[config.mk]
export PLATFORM = ihp-sg13g2
export DESIGN_NAME = instr_fetch_unit
export DESIGN_NICKNAME = d
export VERILOG_FILES = /design/src/rtl/instr_fetch_unit.sv
export SDC_FILE = /design/constraint.sdc
export NUM_CORES = 1
export LEC_CHECK = 0
export ABC_CLOCK_PERIOD_IN_PS = 3400
export BUFFER_PORTS_ARGS = -buffer_cell sg13g2_buf_1
export CAP_MARGIN = 20
export CORE_MARGIN = 24
export CORE_UTILIZATION = 45
export CTS_BUF_LIST = sg13g2_buf_8
export CTS_CLUSTER_SIZE = 5
export DETAILED_ROUTE_END_ITERATION = 12
export PLACE_DENSITY_LB_ADDON = 0.08
export SLEW_MARGIN = 20
export SYNTH_ARGS = -nofsm -noshare
export SYNTH_HDL_FRONTEND = slang
export SYNTH_SLANG_ARGS = --single-unit
[constraint.sdc]
create_clock -name clk -period 3.4 [get_ports clk]
set_input_delay 0.34 -clock clk [delete_from_list [all_inputs] [get_ports clk]]
set_output_delay 0.34 -clock clk [all_outputs]
set_load 0.01 [all_outputs]
[src/rtl/instr_fetch_unit.sv]
// ---------------------------------------------------------------------------
// instr_fetch_unit
//
// Purpose:
//   Instruction fetch stage that sits directly in front of the control path.
//   It owns the fetch PC and issues word reads to instruction memory over a
//   read/waitrequest handshake. Returned words are buffered with their PCs in
//   a small prefetch FIFO, which is presented downstream via valid/ready.
//   Branch/JR redirects flush the FIFO. A redirect to address 0 halts fetch
//   until reset.
//
// Ports:
//   clk              in   1   clock, all state updates on the rising edge
//   reset            in   1   synchronous, active-high reset
//   imem_addr        out  32  instruction memory byte address (word aligned)
//   imem_read        out  1   read request, address held stable until accepted
//   imem_waitrequest in   1   memory stall; read accepted when read & !wait
//   imem_readdata    in   32  read data, valid in the acceptance cycle
//   redirect         in   1   taken branch/jump/JR this cycle
//   redirect_addr    in   32  redirect target, bits [1:0] ignored
//   instr_valid      out  1   FIFO head holds a valid instruction
//   instr_word       out  32  FIFO head instruction (0 when empty)
//   instr_pc         out  32  PC of instr_word (0 when empty)
//   instr_ready      in   1   consumer takes the head when valid & ready
//   halted           out  1   fetch stopped after a redirect to 32'h0
// ---------------------------------------------------------------------------
module instr_fetch_unit #(
  parameter logic [31:0] RESET_VECTOR = 32'hBFC00000,
  parameter int          FIFO_DEPTH   = 2
) (
  input  logic        clk,
  input  logic        reset,
  output logic [31:0] imem_addr,
  output logic        imem_read,
  input  logic        imem_waitrequest,
  input  logic [31:0] imem_readdata,
  input  logic        redirect,
  input  logic [31:0] redirect_addr,
  output logic        instr_valid,
  output logic [31:0] instr_word,
  output logic [31:0] instr_pc,
  input  logic        instr_ready,
  output logic        halted
);

  localparam int PTR_W = $clog2(FIFO_DEPTH);
  localparam int CNT_W = PTR_W + 1;
  localparam logic [CNT_W-1:0] DEPTH_CNT = CNT_W'(FIFO_DEPTH);

  typedef enum logic [1:0] {
    RUN,
    FLUSH_WAIT,
    HALTED
  } state_t;

  state_t            state;
  state_t            state_next;
  logic [31:0]       fetch_pc;
  logic [31:0]       fetch_pc_next;
  logic [31:0]       target;
  logic [31:0]       target_next;
  logic [31:0]       redirect_target;
  logic [31:0]       wait_target;

  logic [31:0]       fifo_pc   [FIFO_DEPTH];
  logic [31:0]       fifo_word [FIFO_DEPTH];
  logic [PTR_W-1:0]  rd_ptr;
  logic [PTR_W-1:0]  wr_ptr;
  logic [CNT_W-1:0]  count;

  logic              accept;
  logic              push;
  logic              pop;
  logic              flush;

  // The low two target bits are dropped on purpose; this sink keeps them
  // visibly consumed rather than silently dangling.
  logic              unused_addr_bits;
  assign unused_addr_bits = ^redirect_addr[1:0];

  // Handshake and FIFO-facing outputs. The address never moves while a read
  // is outstanding: in FLUSH_WAIT fetch_pc still holds the stalled address
  // because the new target is parked in 'target' instead.
  always_comb begin
    redirect_target = {redirect_addr[31:2], 2'b00};
    imem_read       = 1'b0;
    case (state)
      RUN:        imem_read = (count < DEPTH_CNT);
      FLUSH_WAIT: imem_read = 1'b1;
      default:    imem_read = 1'b0;
    endcase
    if (reset) begin
      imem_read = 1'b0;
    end
    imem_addr   = fetch_pc;
    accept      = imem_read & ~imem_waitrequest;
    instr_valid = (count != '0);
    pop         = instr_valid & instr_ready;
    instr_word  = instr_valid ? fifo_word[rd_ptr] : 32'h0;
    instr_pc    = instr_valid ? fifo_pc[rd_ptr]   : 32'h0;
    halted      = (state == HALTED);
  end

  // Next-state logic. A redirect outranks push/pop. If the memory is
  // stalling we cannot drop the request, so the target is parked and the
  // stale data discarded once the read finally completes. A redirect that
  // arrives in FLUSH_WAIT replaces the parked target, including in the very
  // cycle the stalled read completes.
  always_comb begin
    state_next    = state;
    fetch_pc_next = fetch_pc;
    target_next   = target;
    push          = 1'b0;
    flush         = 1'b0;
    wait_target   = redirect ? redirect_target : target;
    case (state)
      RUN: begin
        if (redirect) begin
          flush = 1'b1;
          if (imem_read && imem_waitrequest) begin
            target_next = redirect_target;
            state_next  = FLUSH_WAIT;
          end else begin
            fetch_pc_next = redirect_target;
            if (redirect_target == 32'h0) begin
              state_next = HALTED;
            end
          end
        end else if (accept) begin
          push          = 1'b1;
          fetch_pc_next = fetch_pc + 32'd4;
        end
      end
      FLUSH_WAIT: begin
        if (redirect) begin
          target_next = redirect_target;
          flush       = 1'b1;
        end
        if (accept) begin
          fetch_pc_next = wait_target;
          state_next    = (wait_target == 32'h0) ? HALTED : RUN;
        end
      end
      HALTED: begin
        state_next = HALTED;
      end
      default: begin
        state_next = RUN;
      end
    endcase
  end

  // State, PC and parked-target registers.
  always_ff @(posedge clk) begin
    if (reset) begin
      state    <= RUN;
      fetch_pc <= RESET_VECTOR;
      target   <= 32'h0;
    end else begin
      state    <= state_next;
      fetch_pc <= fetch_pc_next;
      target   <= target_next;
    end
  end

  // FIFO bookkeeping. Pointers wrap naturally since the depth is a power of
  // two. A flush wins over any push or pop in the same cycle.
  always_ff @(posedge clk) begin
    if (reset || flush) begin
      rd_ptr <= '0;
      wr_ptr <= '0;
      count  <= '0;
    end else begin
      if (push) begin
        wr_ptr <= wr_ptr + PTR_W'(1);
      end
      if (pop) begin
        rd_ptr <= rd_ptr + PTR_W'(1);
      end
      case ({push, pop})
        2'b10:   count <= count + CNT_W'(1);
        2'b01:   count <= count - CNT_W'(1);
        default: count <= count;
      endcase
    end
  end

  // FIFO storage has no reset; entries are only observable once counted.
  always_ff @(posedge clk) begin
    if (push) begin
      fifo_pc[wr_ptr]   <= fetch_pc;
      fifo_word[wr_ptr] <= imem_readdata;
    end
  end

endmodule
# Yosys cells after proc, flatten, opt, wreduce, memory -nomap -nowiden
# Memory sizes are Yosys's and may differ from the RTL's. A register that Yosys moved wholly into a read port is not among the register bits.
# Cells that the tools add are included.
# word_totals
elab_cells	70
register_bits	70
mem_count	2
ramBits	128
in_bits	69
out_inout_bits	99
# op_classes
addsub	5
n_bitwise	3
eq_ne	10
mux	31
n_reduce_logical	12
order_cmp	1
# memory_table
name	words	width	read_ports	rd_clocked_by_memory_dff	write_ports	line_no	text
fifo_pc	2	32	1	1	1	65	logic [31:0] fifo_pc [FIFO_DEPTH];
fifo_word	2	32	1	1	1	66	logic [31:0] fifo_word [FIFO_DEPTH];
# op_table
cell	n
$mux W32	9
$pmux W32 S2	2
$logic_not A32 Y1	2
$add A32 B3 Y32 const B	1
$mux W1	12
$mux W2	5
$ne A3 B3 Y1 const B	3
$ne A2 B2 Y1 const B	3
$pmux W2 S3	1
$reduce_and A3 Y1	2
$reduce_bool A2 Y1	3
$eq A2 B1 Y1 const B	2
$eq A2 B2 Y1 const B	2
$pmux W2 S2	1
$reduce_and A4 Y1	1
$add A1 B1 Y1 const B	2
$add A2 B1 Y2 const B	1
$and A1 B1 Y1	2
$logic_not A2 Y1	1
$lt A2 B2 Y1 const B	1
$pmux W1 S2	1
$reduce_or A2 Y1	1
$sub A2 B1 Y2 const B	1
$logic_and A1 B1 Y1	1
other kinds (2)	2

# Longest topological paths before layout
# Gate-level depths: netlist of run 1.
# depth
word_depth	9
ltp_mapped	9
ltp_nobuf	6

# Least setup slack after synthesis of run 1
# OpenSTA, ideal clock, no wires.
# synth_path
kind	register -> register
startpoint	register fetch_pc[3], in the netlist imem_addr[3]
endpoint	register fetch_pc[29], in the netlist imem_addr[29]
arrival_time_ns	1.341
period_less_slack_ns	1.465
setup_time_ns	0.124
stages_incl_launch_ff	8
setup_slack_ns	1.935
path_cell_list	dfrbpq_1 > buf_16 > nand4_1 > or4_1 > buf_4 > nor4_2 > mux2_1 > or4_1
# synth_between
elab_chain_cells	4
# synth_rtl
item	line_no	text
from (decl)	58	logic [31:0] fetch_pc;
from (signal assigned)	161	fetch_pc <= fetch_pc_next;
$add A32 B3 Y32	131	fetch_pc_next = fetch_pc + 32'd4;
$mux W32	129	end else if (accept) begin
$mux W32	118	if (redirect) begin
$pmux W32 S2	116	case (state)
# Every way passes these cells. The select of a mux whose other input is x is not followed.
# A chain may end at the register's enable or synchronous reset.

# Worst setup path after layout of run 1
# layout_path
startpoint	register state[0]
endpoint	memory fifo_word[0][24]
# layout_between
elab_chain_cells	9
word_cells_on_any_way	10
# layout_rtl
item	line_no	text
from (decl)	56	state_t state;
from (signal assigned)	160	state <= state_next;
$eq A2 B1 Y1 or $logic_not A2 Y1 (tied branches)	87, 116	
$pmux W1 S2	87	case (state)
$mux W1	92	if (reset) begin
$and A1 B1 Y1	96	accept = imem_read & ~imem_waitrequest;
$mux W1	129	
$mux W1	118	
$mux W1 (*)	116	
$mux W1 (*)	190	if (push) begin
$mux W1 (implied by the code) (*)	192	fifo_word[wr_ptr] <= imem_readdata;
to (decl)	66	
# Mark *: on every way between the ends. The rest lies on a longest branch, timed or not.

==> metrics.md, run 1 <==
| Metric | Value |
|---|---|
| Outcome | finished with violations |
| Failing checks | fanout limit |
| Max-Cap Viols | 0 |
| Most used DFF post-synth | dfrbpq_1 |
| Setup CP Type | flop to flop |
| Setup crit start | state[0]$_SDFFE_PP0P_ |
| Critical hold path startpoint | redirect_addr[25] |
| Worst Hold Path Cells | 3 |
| Count of pins over their slew limit | 0 |
| Num tapcells | 0 |
| N_diodes | 0 |
| Critical-path cell list | nor4_1 > nand3_1 > nor2_1 > buf_1 > buf_1 > mux2_1 |
| Highest clock rate | 485 MHz |
| Post-synth top area share | 0.509 |
| Mapped Area | 19200 um2 |
| Vias in the first global route | 9090 |
| Worst skew pair latency | 0.31 ns |
| Die X-Extent | 254 um |
| GR Overflow Total | 0 |
| Critical path arrival | 2.24 ns |
| DRT iter0 DRCs | 425 |
| Worst EP required | 3.58 ns |
| Leading cell types by count after synthesis | dfrbpq_1, nand2_1, a21oi_1 |
| Slowest CP cell | nor2_1 |
| Global-route wire length before repair | 62100 um |
| Max Root-Sink Buffers | 3 |
| VDD IR max | 5900 uV |
| Worst Reg-to-Reg Cells | 6 |
| R2R setup slack | 1.34 ns |
| # DRC | 0 |
| Crit end category | flop |
| Total Routing Usage GR | 0.0824 |
| Clk pin slew, worst setup/hold paths | 0.03 ns |
| # resized after CTS | 0 |
| Min-delay worst type | input port to flop |
| Avg Inst Size Synth | 17.8 um2 |
| CP max stage delay | 0.39 ns |
| Initial Util | 0.464 |
| Reg2reg start | state[0]$_SDFFE_PP0P_ |
| Distinct cells, synth | 33 |
| Antenna violations before repair | 0 |
| DR pass1 iterations | 5 |
| Mapped Cells | 1075 |
| Least-Margin Pin Slew | 0.407 ns |
| Synth area leader | dfrbpq_1 |
| Post-DRT Antenna Nets | 0 |
| Clock tree sinks | 199 |
| Htree depth | 5 |
| Sequential-to-total area share from yosys stat | 0.509 |
| Hold Fails Final Rpt | 0 |
| Worst-path maximum fanout | 8 |
| Worst R2R End | fifo_word[0][24]$_DFFE_PP_ |
| Final Power | 5.93 mW |
| Cell mode on critical path | buf_1 |
| Number of CTS-inserted buffers | 49 |
| RSZ-0062 raised after global routing | false |
| IO buf count | 165 |
| Fin nets | 1566 |
| Clock skew | 0.00980 ns |
| Count leader, synth | dfrbpq_1 |
| Max-fanout violation count | 1 |
| Final Cycle Share | 0.607 |
| CTS Hold Bufs | 0 |
| Number of synthesized register bits | 199 |
| Post-CTS Setup Bufs | 0 |
| Worst rel slew slack | 0.838 |
| Minimum clock period | 2.06 ns |
| Routed vias | 8453 |
| Setup TNS | 0 ns |
| Core outline area | 41300 um2 |
| Share of cells above drive strength 1 | 0.0346 |
| Cell row count | 53 |
| Average wire per standard cell | 27.0 um |
| Setup violations, final | 0 |
| Largest net degree at the start of global routing | 17 |
| Die Y | 254 um |
| CTS tree | done |
| Synth warn | 1 |
| GP Congestion | 0.546 |
| Leak Pwr | 1270 nW |
| Final WL | 40500 um |
| Hold Path End | target[25]$_SDFFE_PP0P_ |
| Area delta synth->final | 17.6% |
| CP startpoint kind | flop |
| Placed wire-length estimate | 31900 um |
| Die ar. | 64700 um2 |
| Pwr dens | 263 nW/um2 |
| DR vias/cell | 5.63 |
| Filler cells | 2344 |
| Largest cells by area after synthesis | dfrbpq_1, mux2_1, a21oi_1 |
| IO Pins | 168 |
| Root buffer cell | buf_8 |
report_power, final:
| group | switching (mW) | internal (mW) |
|---|---|---|
| Clock | 0.672 | 1.06 |
| Combinational | 0.272 | 0.254 |
| Sequential | 0.125 | 3.54 |
critical path: cells and delay by family (launching register included):
family                 cells  cell delay (ns)
DFF                        1             0.23
muxes                      1             0.21
and+or+nand+nor            3             0.94
buffers and inverters      2             0.56
kinds of logic (layout without fill, tap and decap cells):
family                 count (synthesis)  after routing  synth area share
AND/OR/NAND/NOR                      387            387             0.176
AO/OA/AOI/OAI                        219            219             0.110
flip-flops                           199            199             0.509
multiplexers                         130            130             0.123
buffers and inverters                127            356            0.0731
XOR/XNOR                              12             12           0.00909
other                                  1            199          0.000379
layout make-up:
class,count,area (um2),share of cell area
Clock buffer,49,1160,0.0513
Clock inverter,7,38.1,0.00169
Inverter,24,131,0.00580
Multi-Input combinational cell,748,8010,0.355
Sequential cell,199,9750,0.433
Tie cell,199,1440,0.0641
Timing Repair Buffer,276,2000,0.0889
worst max path at each step:
stage	endpoint	depth (start not counted)
after floorplan	imem_addr[29]$_SDFFE_PP1P_	7
after global placement	fifo_word[0][13]$_DFFE_PP_	7
after global routing	fifo_pc[0][30]$_DFFE_PP_	6
final	fifo_word[0][24]$_DFFE_PP_	6
after detailed placement	fifo_word[0][24]$_DFFE_PP_	7
after CTS	fifo_word[0][13]$_DFFE_PP_	6
metrics by stage:
| stage | instance area, um2 | setup slack (ns) | hold slack, ns | instances | util |
|---|---|---|---|---|---|
| floorplan | 20600 | 1.93 | 0.266 | 1273 | - |
| global placement | 21300 | 1.14 | 0.281 | 1446 | 0.517 |
| CTS | 22500 | 1.26 | 0.206 | 1502 | 0.546 |
| global route | 22500 | 1.08 | 0.194 | 1502 | 0.546 |
| finish | 22500 | 1.34 | 0.231 | 1502 | 0.546 |
| detailed placement | 21300 | 1.11 | 0.285 | 1446 | 0.517 |
registers in the layout, indices dropped and copies added (netlist names), named ones only:
name / cells
target: 32
imem_addr: 32
rd_ptr: 1
state: 2
count: 2
fifo_pc: 64
wr_ptr: 1
fifo_word: 64
routing by layer:
| layer | vias up | global-route usage | wire length (um) |
|---|---|---|---|
| Metal5 | - | 0 | 33 |
| Metal4 | 7 | 0.00107 | 914 |
| Metal3 | 128 | 0.139 | 19000 |
| Metal2 | 3796 | 0.195 | 20600 |
| Metal1 | 4522 | - | - |
placed cells by master, fill, tap and decap left out, types with 31 or more instances in the layout:
cell type	n
tiehi	199
buf_8	49
dfrbpq_1	199
a21oi_1	142
buf_1	276
o21ai_1	44
nand2_1	149
nor2_1	34
inv_1	31
nand2b_1	73
mux2_1	128
(Power assumes the default switching activity.)
==> run 2, diff against run 1 <==
Settings changed: ABC_CLOCK_PERIOD_IN_PS 3400 to 1800.
Clock period 3.4 ns to 1.8 ns, I/O delays scaled along.
==> metrics.md, run 2 (synthesis results as in run 1) <==
| Metric | Value |
|---|---|
| Filler cells | 2316 (-1.2%) |
| Worst EP required | 1.99 ns (-1.59 ns) |
| Average wire per standard cell | 26.6 um (-1.4%) |
| Post-DRT Antenna Nets | 0 (unchanged) |
| CP startpoint kind | flop |
| Metal3 WL post-DR | 18700 um (-1.5%) |
| Largest regs | fifo_pc (64), fifo_word (64) |
| Total Routing Usage GR | 0.0831 (+0.000663) |
| Htree depth | 5 (unchanged) |
| Final instance area | 23000 um2 (+1.9%) |
| Max-fanout violation count | 1 (unchanged) |
| Setup CP Type | flop to flop |
| VDD IR max | 7430 uV (+26%) |
| Count of pins over their slew limit | 0 (unchanged) |
| Minimum clock period | 1.57 ns (-0.493 ns) |
| Final WL | 40900 um (+0.85%) |
| Max Root-Sink Buffers | 3 (unchanged) |
| Die Y | 254 um (unchanged) |
| Highest clock rate | 637 MHz (+31%) |
| Clock tree sinks | 199 (unchanged) |
| Post-CTS Setup Bufs | 0 (unchanged) |
| Most common cell after layout, fill and taps aside | buf_1 |
| Wire length on Metal4 | 671 um (-27%) |
| Most frequent cells in the layout | buf_1, dfrbpq_1, tiehi |
| Worst skew pair latency | 0.31 ns (about the same) |
| Largest net degree at the start of global routing | 17 (unchanged) |
| # DRC | 0 (unchanged) |
| Placed insts | 1481 (+2.4%) |
| Share of cells above drive strength 1 | 0.0520 (+0.0174) |
| Final Power | 11.2 mW (+90%) |
| Placed wire-length estimate | 32600 um (+2.4%) |
| Hold Slack | 0.0708 ns (-0.160 ns) |
| Metal2 WL | 21500 um (+4.4%) |
| Outcome | finished with violations |
| Area taken by multi-input logic gates | 8010 um2 (about the same) |
| Cell row count | 53 (unchanged) |
| DR vias/cell | 5.57 (-1.1%) |
| Fin nets | 1601 (+2.2%) |
| Worst-path maximum fanout | 8 (unchanged) |
| Antenna violations before repair | 0 (unchanged) |
| GP Congestion | 0.546 (about the same) |
| Setup TNS | 0 ns (unchanged) |
| Slack of the critical path | 0.230 ns (-1.11 ns) |
| Final Cycle Share | 0.872 (+0.265) |
| Clock skew | 0.0115 ns (+0.00166 ns) |
| Pwr dens | 489 nW/um2 (+86%) |
| Num tapcells | 0 (unchanged) |
| Dpl ws | 0.0835 ns (-1.03 ns) |
| Placed Area | 21800 um2 (+2.0%) |
| Leak Pwr | 1240 nW (-1.7%) |
| Max-Cap Viols | 0 (unchanged) |
| Post-Layout Cell Count | 1537 (+2.3%) |
| Min-delay worst type | input port to flop |
| DRT iter0 DRCs | 403 (-5.2%) |
| Area delta synth->final | 19.8% |
| RSZ-0062 raised after global routing | false |
| Clk pin slew, worst setup/hold paths | 0.03 ns (about the same) |
| DR pass1 iterations | 4 (-1) |
| Register area | 9750 um2 (unchanged) |
| Die ar. | 64700 um2 (unchanged) |
| Number of CTS-inserted buffers | 49 (unchanged) |
| Initial Util | 0.464 (unchanged) |
| IO Pins | 168 (unchanged) |
| GR Overflow Total | 0 (unchanged) |
| Failing checks | fanout limit |
| Setup violations, final | 0 (unchanged) |
| CTS tree | done |
| Critical path arrival | 1.76 ns (-0.48 ns) |
| Fin util | 0.557 (+0.0105) |
| Worst rel slew slack | 0.847 (+0.00890) |
| Vias in the first global route | 8980 (-1.2%) |
| Hold Fails Final Rpt | 0 (unchanged) |
| Crit end category | flop |
| IO buf count | 165 (unchanged) |
| Root buffer cell | buf_8 |
| Routed vias | 8557 (+1.2%) |
| Least-Margin Pin Slew | 0.385 ns (-0.0223 ns) |
| Top Metal Used | Metal4 |
| Core outline area | 41300 um2 (unchanged) |
| Global-route wire length before repair | 62300 um (+0.31%) |
| N_diodes | 0 (unchanged) |
| Die X-Extent | 254 um (unchanged) |
-- run 2: changes by cell type in the layout (fill, tap and decap cells not counted), sizes merged --
cell / change
buf: +35
-- run 2: path summary, 6_finish.rpt --
check / start / endpoint / slack (ns) / depth (start not counted)
min reg2reg: target[1]$_SDFFE_PP0P_ / target[1]$_SDFFE_PP0P_ / 0.29 / 1
min: redirect_addr[24] / target[24]$_SDFFE_PP0P_ / 0.07 / 3
max reg2reg: state[1]$_SDFFE_PP0P_ / fifo_pc[0][31]$_DFFE_PP_ / 0.23 / 7
max: state[1]$_SDFFE_PP0P_ / fifo_pc[0][31]$_DFFE_PP_ / 0.23 / 7
-- run 2: cell type report --
type                       instances  share of cell area
timing repair buffer             311               0.106
clock inverter                     7             0.00166
clock buffer                      49              0.0503
inverter                          24             0.00569
tie                              199              0.0629
sequential                       199               0.425
multi-input combinational        748               0.349
-- run 2: where the power goes --
| group | switching (mW) | internal [mW] | total [mW] |
|---|---|---|---|
| Sequential | 0.226 | 6.69 | 6.91 |
| Combinational | 0.535 | 0.508 | 1.04 |
| Clock | 1.27 | 2.01 | 3.28 |
-- run 2: worst max-delay path, cell delays in order (launching register included) --
cell and delay (ns):
dfrbpq_1 0.23, nor4_1 0.21, nand3_1 0.19, nor2_2 0.18, buf_8 0.13, buf_8 0.07
buf_1 0.21, mux2_1 0.21
-- run 2: timing repair --
| action | 4_1_cts | 5_1_grt |
|---|---|---|
| endpoints found under the setup margin | 0 | 11 |
| resized for setup | 0 | 2 |
| hold buffers | 0 | 0 |
-- run 2: metal layers --
layer   up-vias  global-route usage
Metal1     4604                   -
Metal3      115               0.136
Metal5        -                   0
Metal4        0            0.000534
Metal2     3838               0.203
==> run 3, diff against run 2 <==
Settings changed: CORE_MARGIN 24 to 20.
==> metrics.md, run 3 (synthesis results as in run 1) <==
| Metric | Value |
|---|---|
| Outcome | finished with violations |
| Failing checks | fanout limit |
| Global-route wire length before repair | 61700 um (-0.96%) |
| Average wire per standard cell | 26.0 um (-2.1%) |
| Die ar. | 60700 um2 (-6.2%) |
| # resized after CTS | 0 (unchanged) |
| Count of pins over their slew limit | 0 (unchanged) |
| Clk network pwr share | 0.291 (about the same) |
| N_diodes | 0 (unchanged) |
| # DRC | 0 (unchanged) |
| Area delta synth->final | 19.2% |
| CTS tree | done |
| Critical hold path startpoint | redirect_addr[25] |
| Reg2reg start | imem_addr[2]$_SDFFE_PP0P_ |
| Total Routing Usage GR | 0.0871 (+0.00395) |
| Cell row count | 53 (unchanged) |
| Slowest CP cell | or4_1 |
| Hold Fails Final Rpt | 0 (unchanged) |
| CP max stage delay | 0.37 ns (+0.14 ns) |
| Minimum clock period | 1.58 ns (+0.0133 ns) |
| Pwr dens | 490 nW/um2 (+0.17%) |
| Core outline area | 41300 um2 (unchanged) |
| Wire length on Metal4 | 720 um (+7.3%) |
| Hold Path End | target[25]$_SDFFE_PP0P_ |
| GP Congestion | 0.540 (-1.2%) |
| Antenna violations before repair | 0 (unchanged) |
| Post-Layout Cell Count | 1534 (-0.20%) |
| R2R setup slack | 0.22 ns (about the same) |
| RSZ-0062 raised after global routing | false |
| Most frequent cells in the layout | buf_1, dfrbpq_1, tiehi |
| Max Root-Sink Buffers | 3 (unchanged) |
| GR Overflow Total | 0 (unchanged) |
| Family with the most delay on the worst path | simple AND/OR/NAND/NOR gates |
| Share of cells above drive strength 1 | 0.0463 (-0.00577) |
| Root buffer cell | buf_8 |
| Largest regs | fifo_pc (64), fifo_word (64) |
| Most common cell after layout, fill and taps aside | buf_1 |
| Metal2 WL | 20800 um (-3.2%) |
| Min-delay worst type | input port to flop |
| Clock tree sinks | 199 (unchanged) |
| Reg power frac | 0.617 (+0.002) |
| Cell mode on critical path | or4_1 |
| Combinational power share | 0.092 (about the same) |
| Routed vias | 8541 (-0.19%) |
| DR pass1 iterations | 5 (+1) |
| VDD IR max | 14600 uV (+96%) |
| Clock skew | 0.00716 ns (-0.00430 ns) |
| Vias in the first global route | 8965 (-0.17%) |
| Leak Pwr | 1250 nW (+0.16%) |
| Worst EP required | 1.99 ns (about the same) |
| Filler cells | 2333 (+0.73%) |
| Final instance area | 22800 um2 (-0.48%) |
| Worst Reg-to-Reg Cells | 5 (-2) |
| Clk pin slew, worst setup/hold paths | 0.03 ns (about the same) |
| Post-DRT Antenna Nets | 0 (unchanged) |
| Critical-path cell list | nand4_1 > or4_1 > nor4_2 > mux2_1 > or4_1 |
| DRT iter0 DRCs | 395 (-2.0%) |
| CTS Hold Bufs | 0 (unchanged) |
| Highest clock rate | 632 MHz (-0.84%) |
| Htree depth | 5 (unchanged) |
| DR vias/cell | 5.57 (about the same) |
| Die Y | 246 um (-3.1%) |
| Placed wire-length estimate | 31600 um (-3.3%) |
| Final Cycle Share | 0.880 (+0.00736) |
| IO buf count | 165 (unchanged) |
| Least-Margin Pin Slew | 0.417 ns (+0.0319 ns) |
| Metal3 WL post-DR | 18400 um (-1.7%) |
| Worst rel slew slack | 0.834 (-0.0127) |
| Max-Cap Viols | 0 (unchanged) |
| Worst-path maximum fanout | 6 (-2) |
| Sw frac | 0.179 (-0.00175) |
| Worst R2R End | imem_addr[29]$_SDFFE_PP1P_ |
| P_sw | 2.01 mW (-1.3%) |
| Max-fanout violation count | 1 (unchanged) |
| Die X-Extent | 246 um (-3.1%) |
| Setup TNS | 0 ns (unchanged) |
| Buf+Inv Stages, Crit Path | 0 (-3) |
| Placed Area | 21700 um2 (-0.48%) |
| Fin nets | 1598 (-0.19%) |
| Placed insts | 1478 (-0.20%) |
| CP startpoint kind | flop |
| Cell internal pwr | 9.19 mW (about the same) |
| Critical path arrival | 1.77 ns (about the same) |
| Initial Util | 0.464 (unchanged) |
| Worst skew pair latency | 0.31 ns (about the same) |
| Worst Hold Path Cells | 3 (unchanged) |
| Final WL | 39900 um (-2.3%) |
| Largest net degree at the start of global routing | 17 (unchanged) |
| Setup CP Type | flop to flop |
| Number of CTS-inserted buffers | 49 (unchanged) |
| Setup violations, final | 0 (unchanged) |
| IO Pins | 168 (unchanged) |
| Post-CTS Setup Bufs | 0 (unchanged) |
| Num tapcells | 0 (unchanged) |
| Crit end category | flop |
[run 3: cell count changes in the layout (fill, tap and decap cells not counted)]
cell    before  now
nor2_1      32   34
buf_8       55   51
buf_2       13   12
nor2_2       2    0
buf_1      285  289
buf_4        7    5
[run 3: tightest hold or removal path, delay by kind of cell]
family	cells	cell delay [ns]
compound gates	1	0.05
buf+inv	1	0.07
simple gates	1	0.04
[run 3: per-layer routing]
metal,up-vias,GRT usage,share of wire
Metal1,4595,-,-
Metal2,3819,0.210,0.52
Metal3,127,0.145,0.46
Metal4,0,0,0.018
Metal5,-,0,0
[run 3: power by group through the flow]
stage | Sequential [mW] | Combinational [mW] | Clock [mW]
after global routing | 6.95 | 1.16 | 3.50
after CTS | 6.91 | 1.04 | 3.33
after floorplan | 6.89 | 0.816 | 0
after global placement | 6.96 | 1.01 | 0
after detailed placement | 6.97 | 1.03 | 0
final | 6.91 | 1.03 | 3.26
[run 3: final cells by class]
type | instances | area [um2] | share of cell area
Sequential cell | 199 | 9750 | 0.427
Clock buffer | 49 | 1160 | 0.0506
Tie cell | 199 | 1440 | 0.0632
Inverter | 24 | 131 | 0.00572
Clock inverter | 7 | 38.1 | 0.00167
Multi-Input combinational cell | 748 | 8010 | 0.350
Timing Repair Buffer | 308 | 2330 | 0.102
[run 3: worst max-delay path by stage]
| stage | from | to | slack (ns) | depth (start not counted) |
|---|---|---|---|---|
| after floorplan | imem_addr[3]$_SDFFE_PP0P_ | imem_addr[29]$_SDFFE_PP1P_ | 0.33 | 7 |
| after global placement | imem_addr[2]$_SDFFE_PP0P_ | imem_addr[29]$_SDFFE_PP1P_ | 0.24 | 5 |
| after detailed placement | imem_addr[2]$_SDFFE_PP0P_ | imem_addr[29]$_SDFFE_PP1P_ | 0.23 | 5 |
| after CTS | flop | instr_word[10] | 0.21 | 6 |
| after global routing | imem_addr[2]$_SDFFE_PP0P_ | imem_addr[17]$_SDFFE_PP0P_ | 0.07 | 8 |
| final | imem_addr[2]$_SDFFE_PP0P_ | imem_addr[29]$_SDFFE_PP1P_ | 0.22 | 5 |
[run 3: stage by stage]
stage	utilization	hold WS, ns	setup WS, ns	total power [mW]
global route	0.554	0.0455	0.0726	11.6
global placement	0.525	0.288	0.238	7.97
finish	0.554	0.0729	0.217	11.2
floorplan	-	0.266	0.335	7.71
CTS	0.554	0.0446	0.209	11.3
detailed placement	0.525	0.284	0.226	7.99
